===== src/rtl/ebus_pkg.sv =====
// ebus_pkg: shared EBUS definitions. Function codes are imported by the
// master and by every responder so both sides agree on the encoding.
package ebus_pkg;

    // EBUS function codes; 4-7 are reserved and rejected by the master.
    localparam logic [0:2] EBUS_CONO  = 3'd0;
    localparam logic [0:2] EBUS_CONI  = 3'd1;
    localparam logic [0:2] EBUS_DATAO = 3'd2;
    localparam logic [0:2] EBUS_DATAI = 3'd3;

    typedef enum logic [2:0] {
        S_IDLE,
        S_REQ,
        S_SETUP,
        S_DEMAND,
        S_RELEASE,
        S_DONE
    } ebusState_e;

    // Reads take data from the responder; the master never drives the lines.
    function automatic logic isRead(input logic [0:2] func);
        return (func == EBUS_CONI) || (func == EBUS_DATAI);
    endfunction

    // Bit 0 is the MSB in EBUS numbering, so it marks codes 4-7.
    function automatic logic isReserved(input logic [0:2] func);
        return func[0];
    endfunction

endpackage


===== src/rtl/ebus_timeout.sv =====
// ebus_timeout: loadable down-counter that stops at zero. Used by the
// master to time CS/F setup and to bound the demand/release wait.
module ebus_timeout #(
    parameter int WIDTH = 8
) (
    input  logic             clk,
    input  logic             resetN,
    input  logic             load,
    input  logic [WIDTH-1:0] loadValue,
    input  logic             enable,
    output logic             expired
);

    logic [WIDTH-1:0] count;

    // Load wins over counting; the count parks at zero until reloaded.
    always_ff @(posedge clk) begin
        // NOTE: all sequential state uses non-blocking assignments so every
        // register samples pre-edge values regardless of block ordering.
        if (!resetN) begin
            count <= '0;
        end else if (load) begin
            count <= loadValue;
        end else if (enable && (count != '0)) begin
            count <= count - 1'b1;
        end
    end

    assign expired = (count == '0);

endmodule


===== src/rtl/ebus_master.sv =====
// ebus_master: EBOX-side EBUS sequencer, one CONO/CONI/DATAO/DATAI transfer
// per start pulse: request, CS/F setup, demand, transfer, release.
// Optional feature: define EBUS_TIMEOUT_EN to abort a transfer whose
// responder does not finish the handshake within TIMEOUT_CYCLES.
module ebus_master
    import ebus_pkg::*;
#(
    parameter int SETUP_CYCLES   = 2,
    parameter int TIMEOUT_CYCLES = 255
) (
    input  logic        clk,
    input  logic        resetN,
    input  logic        start,
    input  logic [0:6]  cs,
    input  logic [0:2]  func,
    input  logic [0:35] wrData,
    output logic        busy,
    output logic        done,
    output logic        err,
    output logic [0:35] rdData,
    output logic        ebusReq,
    input  logic        ebusGrant,
    output logic [0:6]  ebusCS,
    output logic [0:2]  ebusF,
    output logic        ebusDemand,
    input  logic        ebusXfer,
    output logic        ebusDriveEn,
    output logic [0:35] EBUS_OUT,
    input  logic [0:35] EBUS
);

    if (SETUP_CYCLES < 1 || TIMEOUT_CYCLES < 2) begin : gBadParams
        $error("ebus_master: need SETUP_CYCLES >= 1 and TIMEOUT_CYCLES >= 2");
    end

    // Setup counter holds SETUP_CYCLES-1 so DEMAND follows after exactly
    // SETUP_CYCLES cycles in SETUP.
    localparam int SETUP_W = $clog2(SETUP_CYCLES + 1);
    localparam logic [SETUP_W-1:0] SETUP_LOAD = SETUP_W'(SETUP_CYCLES - 1);

    ebusState_e  state;
    logic [0:6]  latCS;
    logic [0:2]  latFunc;
    logic [0:35] latData;
    logic        setupLoad;
    logic        setupExpired;
    logic        timeoutHit;

    assign setupLoad = (state == S_REQ) && ebusGrant;

    ebus_timeout #(.WIDTH(SETUP_W)) uSetup (
        .clk       (clk),
        .resetN    (resetN),
        .load      (setupLoad),
        .loadValue (SETUP_LOAD),
        .enable    (state == S_SETUP),
        .expired   (setupExpired)
    );

`ifdef EBUS_TIMEOUT_EN
    // Counts TIMEOUT_CYCLES-1 down to zero across DEMAND and RELEASE; the
    // abort fires on the edge that would be the TIMEOUT_CYCLES-th wait cycle.
    localparam int TO_W = $clog2(TIMEOUT_CYCLES);
    localparam logic [TO_W-1:0] TO_LOAD = TO_W'(TIMEOUT_CYCLES - 1);

    logic inWait;
    logic enterDemand;
    logic toExpired;

    assign inWait      = (state == S_DEMAND) || (state == S_RELEASE);
    assign enterDemand = (state == S_SETUP) && ebusGrant && setupExpired;

    ebus_timeout #(.WIDTH(TO_W)) uTimeout (
        .clk       (clk),
        .resetN    (resetN),
        .load      (enterDemand),
        .loadValue (TO_LOAD),
        .enable    (inWait),
        .expired   (toExpired)
    );

    assign timeoutHit = inWait && toExpired;
`else
    assign timeoutHit = 1'b0;
`endif

    // Sequencer: state and every output register updated on the same edge.
    always_ff @(posedge clk) begin
        if (!resetN) begin
            state       <= S_IDLE;
            latCS       <= '0;
            latFunc     <= '0;
            latData     <= '0;
            busy        <= 1'b0;
            done        <= 1'b0;
            err         <= 1'b0;
            rdData      <= '0;
            ebusReq     <= 1'b0;
            ebusCS      <= '0;
            ebusF       <= '0;
            ebusDemand  <= 1'b0;
            ebusDriveEn <= 1'b0;
            EBUS_OUT    <= '0;
        end else begin
            // NOTE: done/err default low here so they pulse for exactly the
            // one edge that sets them, without per-state clearing.
            done <= 1'b0;
            err  <= 1'b0;
            case (state)
                S_IDLE: begin
                    if (start) begin
                        latCS   <= cs;
                        latFunc <= func;
                        latData <= wrData;
                        busy    <= 1'b1;
                        if (isReserved(func)) begin
                            state <= S_DONE;
                            done  <= 1'b1;
                            err   <= 1'b1;
                        end else begin
                            state   <= S_REQ;
                            ebusReq <= 1'b1;
                        end
                    end
                end
                S_REQ: begin
                    if (ebusGrant) begin
                        state       <= S_SETUP;
                        ebusCS      <= latCS;
                        ebusF       <= latFunc;
                        ebusDriveEn <= !isRead(latFunc);
                        EBUS_OUT    <= isRead(latFunc) ? '0 : latData;
                    end
                end
                S_SETUP: begin
                    if (!ebusGrant) begin
                        state       <= S_REQ;
                        ebusCS      <= '0;
                        ebusF       <= '0;
                        ebusDriveEn <= 1'b0;
                        EBUS_OUT    <= '0;
                    end else if (setupExpired) begin
                        state      <= S_DEMAND;
                        ebusDemand <= 1'b1;
                    end
                end
                S_DEMAND, S_RELEASE: begin
                    if (timeoutHit || (state == S_RELEASE && !ebusXfer)) begin
                        state       <= S_DONE;
                        done        <= 1'b1;
                        err         <= timeoutHit;
                        ebusReq     <= 1'b0;
                        ebusDemand  <= 1'b0;
                        ebusCS      <= '0;
                        ebusF       <= '0;
                        ebusDriveEn <= 1'b0;
                        EBUS_OUT    <= '0;
                    end else if (state == S_DEMAND && ebusXfer) begin
                        state      <= S_RELEASE;
                        ebusDemand <= 1'b0;
                        if (isRead(latFunc)) begin
                            rdData <= EBUS;
                        end
                    end
                end
                S_DONE: begin
                    state <= S_IDLE;
                    busy  <= 1'b0;
                end
                default: state <= S_IDLE;
            endcase
        end
    end

endmodule


===== config.mk =====
export PLATFORM = asap7
export DESIGN_NAME = ebus_master
export DESIGN_NICKNAME = d
export VERILOG_FILES = /design/src/rtl/ebus_pkg.sv /design/src/rtl/ebus_timeout.sv /design/src/rtl/ebus_master.sv
export SDC_FILE = /design/constraint.sdc
export NUM_CORES = 1
export LEC_CHECK = 0
export BUFFER_PORTS_ARGS = -buffer_cell BUFx2_ASAP7_75t_R
export CORE_MARGIN = 1.5
export CORE_UTILIZATION = 45
export CORNER = BC
export CTS_CLUSTER_DIAMETER = 50
export DETAILED_ROUTE_END_ITERATION = 8
export GPL_TIMING_DRIVEN = 0
export MAX_ROUTING_LAYER = M5
export PLACE_DENSITY = 0.76
export SLEW_MARGIN = 0
export SYNTH_ARGS = -nofsm -noshare
export SYNTH_HDL_FRONTEND = slang
export SYNTH_HIERARCHICAL = 1
export SYNTH_MINIMUM_KEEP_SIZE = 0
export SYNTH_SLANG_ARGS = --single-unit

===== constraint.sdc =====
# times in ps, capacitances in fF
create_clock -name clk -period 220 [get_ports clk]
set_input_delay 0 -clock clk [delete_from_list [all_inputs] [get_ports clk]]
set_output_delay 0 -clock clk [all_outputs]
set_load 0.5 [all_outputs]

; Word-level counts from Yosys, hierarchy flattened
; Cells that the tools add are included.
[totals]
in_bits = 87
regBits = 139
output_inout_bits = 88
elab_cells = 101
[classes]
n_mux = 41
n_eq_ne = 16
reduce_logical = 25
n_addsub = 1
n_bitwise = 2
[ops]
columns = op, n
row1 = $mux 36, 4
row2 = $pmux 36 s3, 1
row3 = $mux 3, 10
row4 = $mux 7, 3
row5 = $pmux 7 s3, 1
row6 = $reduce_and 4->1, 5
row7 = $mux 1, 15
row8 = $ne 2x2->1 const B, 7
row9 = $pmux 3 s4, 1
row10 = $reduce_bool 2->1, 5
row11 = $eq 3x2->1 const B, 3
row12 = $pmux 3 s3, 1
row13 = $pmux 1 s2, 4
row14 = $eq 3x1->1 const B, 2
row15 = $eq 3x3->1 const B, 2
row16 = $ne 3x3->1 const B, 2
row17 = $reduce_and 2->1, 3
row18 = $logic_and 1x1->1, 4
row19 = $reduce_or 2->1, 2
row20 = $logic_not 3->1, 1
row21 = $pmux 1 s3, 1
row22 = $reduce_bool 3->1, 1
row23 = $logic_not 1->1, 2
row24 = $logic_not 2->1, 1
row25 = other kinds (3), 4

; Depth between registers and ports, before layout
; Gate-level depths: netlist of run 1.
[depth]
depth_word = 5
mapped_depth = 8

; Hierarchy
; The synthesis of run 1 kept the hierarchy.
[modules_own_cells]
columns = module, n_inst, seq_area_each_um2, area_each_um2, cells_per_inst
row1 = ebus_master, 1, 39.949, 88.326, 646
row2 = ebus_timeout, 1, 0.583, 1.575, 12

; Worst setup path after synthesis of run 1
; Ideal clock, no wire load.
[synth_timing]
path_kind = reg2reg
startpoint = reg state[0]
endpoint = reg EBUS_OUT[0] (netlist bit)
path_stages_with_launch = 8
n_path_buf = 2
setup_time_ps = 15.2
arrival_ps = 187.2
path_slack_ps = 17.6
synth_period_minus_slack_ps = 202.4
path_cell_list = DFFHQNx1 > INVx1 > OR3x1 > AO21x2 > BUFx6f > NAND2x2 > BUFx12f > AO31x2
[synth_via]
elab_chain_cells = 4
[synth_rtl]
columns = element, line
row1 = start: declaration, ebus_master.sv:41  ; ebusState_e state;
row2 = start signal: assignment, ebus_master.sv:90  ; state <= S_IDLE;
row3 = start signal: assignment, ebus_master.sv:117  ; state <= S_DONE;
row4 = start signal: assignment, ebus_master.sv:121  ; state <= S_REQ;
row5 = $eq 3x3->1 or $eq 3x2->1 (tied branches), "ebus_master.sv:109, ebus_master.sv:148"
row6 = $reduce_or 2->1 or $logic_and 1x1->1 (tied branches), "ebus_master.sv:109, ebus_master.sv:148"
row7 = $ne 2x2->1 (no source line) or $reduce_bool 3->1 (tied branches), -
row8 = $reduce_and 4->1 (no source line), -
row9 = end signal: assignment, ebus_master.sv:132  ; EBUS_OUT <= isRead(latFunc) ? '0 : latData;
row10 = end: declaration, ebus_master.sv:28  ; output logic [0:35] EBUS_OUT,
; Several ways; a longest one is shown, not always the timed one.
; A chain may end at the register's enable or synchronous reset.

; Worst setup path after layout of run 1
[layout_timing]
startpoint = reg state[0]
endpoint = reg EBUS_OUT[9] (netlist bit)
; Same word-level chain as after synthesis.

==> flow_metrics.py, run 1 <==
metrics = {
    "timing": {
        "max-slew-margin-rel_pct": 82.2,
        "final.setup.worst_slack_ps": 1.92,
        "worst_pin_slew_ps": 57.1,
        "finalWorstPathRequiredPeriod_ps": 218,
        "max_freq_mhz": 4590,
        "setup_violating_endpoint_count_in_the_final_report": 0,
        "finalHoldViolCount": 0,
        "slew_violations": 0,
        "final.setup_skew_ps": 3.25,
        "timing.final.crit_share_pct": 99.1,
    },
    "power": {
        "max-vdd-ir-drop_uv": 10900,
        "cellPowerDensity_nw_per_um2": 30200,
        "total_leakage_power_nw": 90.2,
    },
    "detailed_routing": {
        "vias": 8158,
        "remaining_antenna_violation_count": 0,
        "post-route-drc-count": 0,
        "avgRoutedWirePerCell_um": 2.02,
        "m4_length_um": 199,
        "m3_wire_length_um": 1310,
        "drt_iter0_drc": 147,
        "wl_um": 2580,
        "post_drt_via_cell_ratio": 6.39,
        "route.top_layer_used": "M5",
        "m2_length_um": 908,
        "detailedRoute.firstPassIterationCount": 4,
    },
    "cts": {
        "clock_slew_at_reported_path_ffs_ps": 13,
        "numCtsBuffers": 17,
        "clock_sinks": 139,
        "htree_num_levels": 4,
        "clockRootBuffer": "BUFx4_ASAP7_75t_R",
        "maximum_buffer_depth_of_the_clock_tree": 2,
        "clk-insertion-delay-late_ps": 62,
        "cts_tree": "built",
    },
    "worst_setup_path": {
        "worstPathArrival_ps": 271,
        "critical-path-max-stage-delay_ps": 54,
        "critical-path-slowest-cell": "DFFHQNx1_ASAP7_75t_R",
        "cells_along_the_critical_path": "INVx1 -> OR3x1 -> AO21x2 -> BUFx6f -> NAND2x2 -> BUFx3 -> AO31x2",
        "worst-setup-path-type": "reg -> reg",
        "required_ps": 273,
        "start_kind": "flop",
        "crit_path_end_kind": "flop",
        "cp_max_fo": 10,
    },
    "global_routing": {
        "grt_use_total_pct": 12.3,
        "grt_pass1_wl_um": 3600,
        "first_global_vias": 7181,
        "grt_max_degree": 17,
        "gr-total-overflow": 0,
    },
    "floorplanning": {
        "die_height_um": 17.1,
        "design.die.area_um2": 294,
        "die_x_um": 17.1,
        "placementRows": 51,
        "top_level_ports": 175,
        "coreArea_um2": 194,
        "initial_core_util_pct": 46.3,
    },
    "place": {
        "placement.setup.worst_slack_ps": -0.775,
        "count_of_buffers_inserted_at_the_top_level_ports": 174,
        "dp_hpwl_um": 1570,
        "globalplace.congestion": 0.589,
    },
    "final_layout": {
        "nNetsFinal": 1248,
        "antenna_cells": 0,
        "final_core_utilization_pct": 70.1,
        "layout-drive-gt1-share_pct": 64.3,
        "synthToLayoutAreaGrowth_pct": 51.4,
    },
    "yosys": {
        "synth_cells": 658,
        "ys_seq_elements": 139,
        "syn_area_per_cell_um2": 0.137,
        "ys_seq_area_share_pct": 45.1,
        "yosysWarningCount": 33,
        "syn-num-nets": 745,
        "syn_area_um2": 89.9,
        "synth_cell_types": 30,
    },
    "flow_run": {
        "drv.max_cap_violation_count": 0,
    },
    "min_path": {
        "holdCritPathClass": "in -> reg",
    },
    "status": {
        "run_status": "finished, final reports clean",
    },
}
## cell usage after synthesis
| cell | n | area share, % |
|---|---|---|
| NAND2x2_ASAP7_75t_R | 1 | 0.16 |
| BUFx6f_ASAP7_75t_R | 2 | 0.32 |
| OR2x2_ASAP7_75t_R | 38 | 3.7 |
| OAI21x1_ASAP7_75t_R | 3 | 0.39 |
| AOI21x1_ASAP7_75t_R | 4 | 0.52 |
| NOR2x1_ASAP7_75t_R | 3 | 0.29 |
| BUFx2_ASAP7_75t_R | 40 | 3.2 |
| DFFHQNx1_ASAP7_75t_R | 139 | 45 |
| BUFx12f_ASAP7_75t_R | 3 | 0.88 |
| OR3x1_ASAP7_75t_R | 6 | 0.58 |
| AND4x1_ASAP7_75t_R | 40 | 4.5 |
| AO31x2_ASAP7_75t_R | 36 | 9.3 |
| AND2x2_ASAP7_75t_R | 15 | 1.5 |
| OA211x2_ASAP7_75t_R | 85 | 11 |
| OR3x2_ASAP7_75t_R | 1 | 0.11 |
| AO21x2_ASAP7_75t_R | 1 | 0.11 |
| BUFx3_ASAP7_75t_R | 8 | 0.78 |
| OR5x1_ASAP7_75t_R | 1 | 0.13 |
| NAND2x1_ASAP7_75t_R | 47 | 4.6 |
| AOI211x1_ASAP7_75t_R | 12 | 2.3 |
| AND3x1_ASAP7_75t_R | 9 | 0.88 |
| TIELOx1_ASAP7_75t_R | 1 | 0.049 |
| INVx4_ASAP7_75t_R | 1 | 0.097 |
| OA21x2_ASAP7_75t_R | 6 | 0.68 |
| AO21x1_ASAP7_75t_R | 17 | 1.7 |
| TIEHIx1_ASAP7_75t_R | 1 | 0.049 |
| INVx1_ASAP7_75t_R | 135 | 6.6 |
| AO22x1_ASAP7_75t_R | 1 | 0.15 |
| AO32x1_ASAP7_75t_R | 1 | 0.13 |
| AND2x4_ASAP7_75t_R | 1 | 0.16 |
## final cells by class
class                           count  area [µm²]
Fill cell                         829        58.0
Sequential cell                   139        40.5
Multi-Input combinational cell    328        38.7
Timing Repair Buffer              484        35.3
Clock buffer                       28        7.04
Inverter                          136        5.99
Buffer                             53        4.84
Tap cell                          102        2.97
Clock inverter                      4       0.612
Tie cell                            2      0.0875
## per-stage QoR
stage / instances / power [mW] / hold slack (ps) / instance area (µm²) / TNS [ps]
after detailed placement: 934 / 2.56 / 14.6 / 106 / -4.68
after floorplan: 658 / 2.34 / -0.538 / 89.9 / 0
after global placement: 934 / 2.55 / 14.5 / 106 / -5.51
after CTS: 1162 / 4.00 / -25.9 / 128 / 0
final: 1276 / 4.11 / 5.87 / 136 / 0
after global routing: 1276 / 4.20 / 2.60 / 136 / -2.04
## worst paths after layout
| kind | from | end | slack, ps | cells past startpoint |
|---|---|---|---|---|
| worst max-delay path | state[0] | EBUS_OUT[9] | 2 | 7 |
| worst min-delay path | ebusGrant | ebusDemand | 6 | 6 |
| worst max register to register | state[0] | EBUS_OUT[9] | 2 | 7 |
| worst min register to register | latData[2] | EBUS_OUT[2] | 41 | 2 |
## report_power, final
group	switching (mW)	total, mW	internal, mW	leakage, nW
logic	0.715	1.40	0.683	60.2
registers	0.0788	1.35	1.27	22.7
clock network	0.428	1.36	0.937	7.27
## cells by family (layout without fill, tap and decap cells)
family / Yosys count / in the layout / synth area share (%)
other: 2 / 2 / 0.0973
and+or+nand+nor: 162 / 162 / 16.6
AOI/OAI and AO/OA: 166 / 166 / 26.3
buffers and inverters: 189 / 705 / 11.9
DFF: 139 / 139 / 45.1
## flip-flops by register name, indices dropped and copies added (netlist names)
signal        cells
done              1
EBUS_OUT         36
ebusReq           1
latCS             7
err               1
ebusCS            7
state             3
ebusDriveEn       1
uSetup/count      2
busy              1
ebusF             3
latFunc           3
rdData           36
ebusDemand        1
latData          36
## timing repair
item | in CTS | in global routing
setup buffers | 0 | 4
hold endpoints to repair | 92 | 69
endpoints found under the setup margin | 0 | 66
hold buffers | 196 | 110
resized for setup | 0 | 7
## critical path: cells and delay by family (launching register included)
family                 cells  cell delay [ps]
AOI/OAI and AO/OA          2               40
DFF                        1               54
buffers and inverters      3               63
and+or+nand+nor            2               48
## cells in the final DEF (no fill, tap or decap), drive strengths merged
cell type / n
AND4: 40
AO21: 18
AO32: 1
OR3: 7
TIELO: 1
AOI211: 12
OA21: 6
NAND2: 48
AND3: 9
AND2: 16
OAI21: 3
AO31: 36
CKINVDC: 1
OR5: 1
DFFHQN: 139
BUF: 565
AO22: 1
TIEHI: 1
NOR2: 3
OR2: 38
AOI21: 4
INV: 139
OA211: 85
## metal layers
layer  global-route usage (%)  vias up
M1                          -     3199
M2                       19.8     4272
M3                       19.2      517
M4                       2.71      170
M5                       4.30        0
M6                          -        0
M7                          -        -
Note: power is estimated with default switching activity, not from simulation.
==> run 2, diff against run 1 <==
- CORE_UTILIZATION: 45 -> 40
- PLACE_DENSITY: 0.76 -> 0.7
==> run 2 against run 1 <==
  * The flow now finishes with violations (negative setup slack)
  * Clock skew increased by 0.89 ps
  * Cell count increased by 0.71%
  * Register-to-register slack got worse by 3 ps
  * Setup slack got worse by 3.1 ps
  * Flip-flop and latch count unchanged
  * Non-clock buffer count increased by 1
  * Wire length decreased by 3.6%
  * Critical path type unchanged
  * Largest cell class unchanged
  * Highest routed layer unchanged
==> flow_metrics.py, run 2 (synthesized netlist as in run 1, its figures left out) <==
metrics = {
    "status": {
        "run_status": "complete, but fails checks",
        "violations_in_the_final_reports": "negative setup slack",
    },
    "floorplanning": {
        "design.die.area_um2": 324,
        "die_x_um": 18.0,
        "initial_core_util_pct": 40.5,
        "die_height_um": 18.0,
        "placementRows": 55,
        "top_level_ports": 175,
        "coreArea_um2": 222,
    },
    "timing": {
        "timing.setup.tns_ps": -2.09,
        "final.setup_skew_ps": 4.15,
        "worst_pin_slew_ps": 62.3,
        "max-slew-margin-rel_pct": 80.5,
        "setup_violating_endpoint_count_in_the_final_report": 2,
        "max_freq_mhz": 4520,
        "slew_violations": 0,
        "grt_setup_unrepaired": "true",
        "finalWorstPathRequiredPeriod_ps": 221,
        "final.setup.worst_slack_ps": -1.23,
        "finalHoldViolCount": 0,
        "timing.final.crit_share_pct": 101,
    },
    "global_routing": {
        "grt_use_total_pct": 11.1,
        "grt_util_m4_pct": 2.42,
        "grt.m2_usage_pct": 18.0,
        "grt_pass1_wl_um": 3520,
        "grt_max_degree": 17,
        "gr-total-overflow": 0,
        "first_global_vias": 7063,
        "globalRoutem3Util_pct": 17.4,
        "busiest_layer": "M2",
    },
    "detailed_routing": {
        "post_drt_via_cell_ratio": 6.18,
        "remaining_antenna_violation_count": 0,
        "avgRoutedWirePerCell_um": 1.94,
        "post-route-drc-count": 0,
        "vias": 7936,
        "drt_iter0_drc": 147,
        "detailedRoute.firstPassIterationCount": 4,
        "wl_um": 2490,
    },
    "cts": {
        "numCtsBuffers": 17,
        "maximum_buffer_depth_of_the_clock_tree": 2,
        "clock_sinks": 139,
        "clockRootBuffer": "BUFx4_ASAP7_75t_R",
        "clk-insertion-delay-late_ps": 63,
        "cts_tree": "built",
        "clock_slew_at_reported_path_ffs_ps": 13,
        "htree_num_levels": 4,
    },
    "power": {
        "total_leakage_power_nw": 89.3,
        "finalPower_mw": 4.04,
        "cellPowerDensity_nw_per_um2": 29800,
        "max-vdd-ir-drop_uv": 8130,
    },
    "final_layout": {
        "antenna_cells": 0,
        "nNetsFinal": 1249,
        "area.sequential_um2": 40.5,
        "multiInputGateArea_um2": 38.6,
        "stdcell_count": 1285,
        "commonest_cells_after_routing_fill_and_taps_aside": "520 x BUFx2_ASAP7_75t_R, 138 x DFFHQNx1_ASAP7_75t_R, 135 x INVx1_ASAP7_75t_R, 85 x OA211x2_ASAP7_75t_R, 47 x NAND2x1_ASAP7_75t_R",
        "synthToLayoutAreaGrowth_pct": 50.9,
        "layout-drive-gt1-share_pct": 64.3,
        "leading_cell_type_in_the_layout_fill_and_taps_excluded": "BUFx2_ASAP7_75t_R",
        "filler_cell_count": 1014,
        "largest_regs": "EBUS_OUT: 36 flops, latData: 36 flops, rdData: 36 flops",
    },
    "worst_setup_path": {
        "worst-setup-path-type": "reg -> reg",
        "start_kind": "flop",
        "cp_max_fo": 10,
        "critical-path-max-stage-delay_ps": 37,
        "cpLargestDelayFamily": "buffers and inverters",
        "crit_path_end_kind": "flop",
        "critical-path-slowest-cell": "DFFHQNx1_ASAP7_75t_R",
        "required_ps": 274,
        "cells_along_the_critical_path": "BUFx6f -> INVx4 -> NAND2x1 -> OR5x1 -> BUFx2 -> BUFx3 -> NAND2x1 -> OA211x2 -> BUFx2",
        "worstPathArrival_ps": 275,
        "timing.critical_path.buf_inv": 5,
    },
    "place": {
        "numPlacedInstances": 942,
        "globalplace.congestion": 0.585,
        "dp_hpwl_um": 1580,
        "count_of_buffers_inserted_at_the_top_level_ports": 174,
        "placement.setup.worst_slack_ps": -1.60,
    },
    "flow_run": {
        "drv.max_cap_violation_count": 0,
    },
    "min_path": {
        "holdCritPathClass": "in -> reg",
    },
}
## run 2: changes by cell type in the layout (fill, tap and decap cells not counted), moves of 2 or more
cell	before	now
BUFx12_ASAP7_75t_R	4	1
BUFx2_ASAP7_75t_R	518	520
BUFx3_ASAP7_75t_R	11	14
INVx5_ASAP7_75t_R	1	3
## run 2: path summary, 6_finish.rpt
check | start | to | slack (ps) | depth (start not counted)
max | state[1] | rdData[7] | -1 | 9
min | func[0] | err | 3 | 6
max reg2reg | state[1] | rdData[7] | -1 | 9
min reg2reg | latData[9] | EBUS_OUT[9] | 41 | 2
## run 2: where the power goes
| group | internal, mW | switching, mW | leakage, nW | total (mW) |
|---|---|---|---|---|
| sequential | 1.27 | 0.0761 | 22.8 | 1.35 |
| clock | 0.861 | 0.435 | 6.79 | 1.30 |
| combinational | 0.684 | 0.710 | 59.8 | 1.39 |
## run 2: tightest hold or removal path: stages
cell and delay [ps]:
BUFx2_ASAP7_75t_R 11, BUFx2_ASAP7_75t_R 13, BUFx2_ASAP7_75t_R 12, BUFx2_ASAP7_75t_R 14, AND3x1_ASAP7_75t_R 12, BUFx2_ASAP7_75t_R 14
## run 2: per-layer routing
layer  share of wire [%]  up-vias  wire (µm)
M7                     0        -          0
M6                     0        0          0
M5                   5.7        0        142
M4                   6.2      146        154
M3                    52      415       1290
M2                    36     4174        901
M1                     -     3201          -
## run 2: final cells by class
cell class	instances	share of cell area (%)
plain buffers	53	3.49
clock buffers	27	4.78
clock inverters	5	0.398
inverters	136	4.42
multi-input cells	328	28.5
flip-flops and latches	139	29.9
well taps	110	2.36
tie cells	2	0.0645
repair buffers	485	26.1
## run 2: timing repair
| action | CTS | global route |
|---|---|---|
| hold endpoints to repair | 92 | 69 |
| hold buffers | 196 | 109 |
| gates resized for setup | 0 | 3 |
| setup buffers | 0 | 6 |
| endpoints found under the setup margin | 0 | 52 |
## run 2: stage by stage
| step | utilization, % | hold slack [ps] | area, µm² |
|---|---|---|---|
| floorplan | - | -0.538 | 89.9 |
| detailed placement | 47.6 | 17.8 | 106 |
| global placement | 47.6 | 17.9 | 106 |
| finish | 61.1 | 2.70 | 136 |
| CTS | 57.2 | -26.1 | 127 |
| global route | 61.1 | 0.939 | 136 |
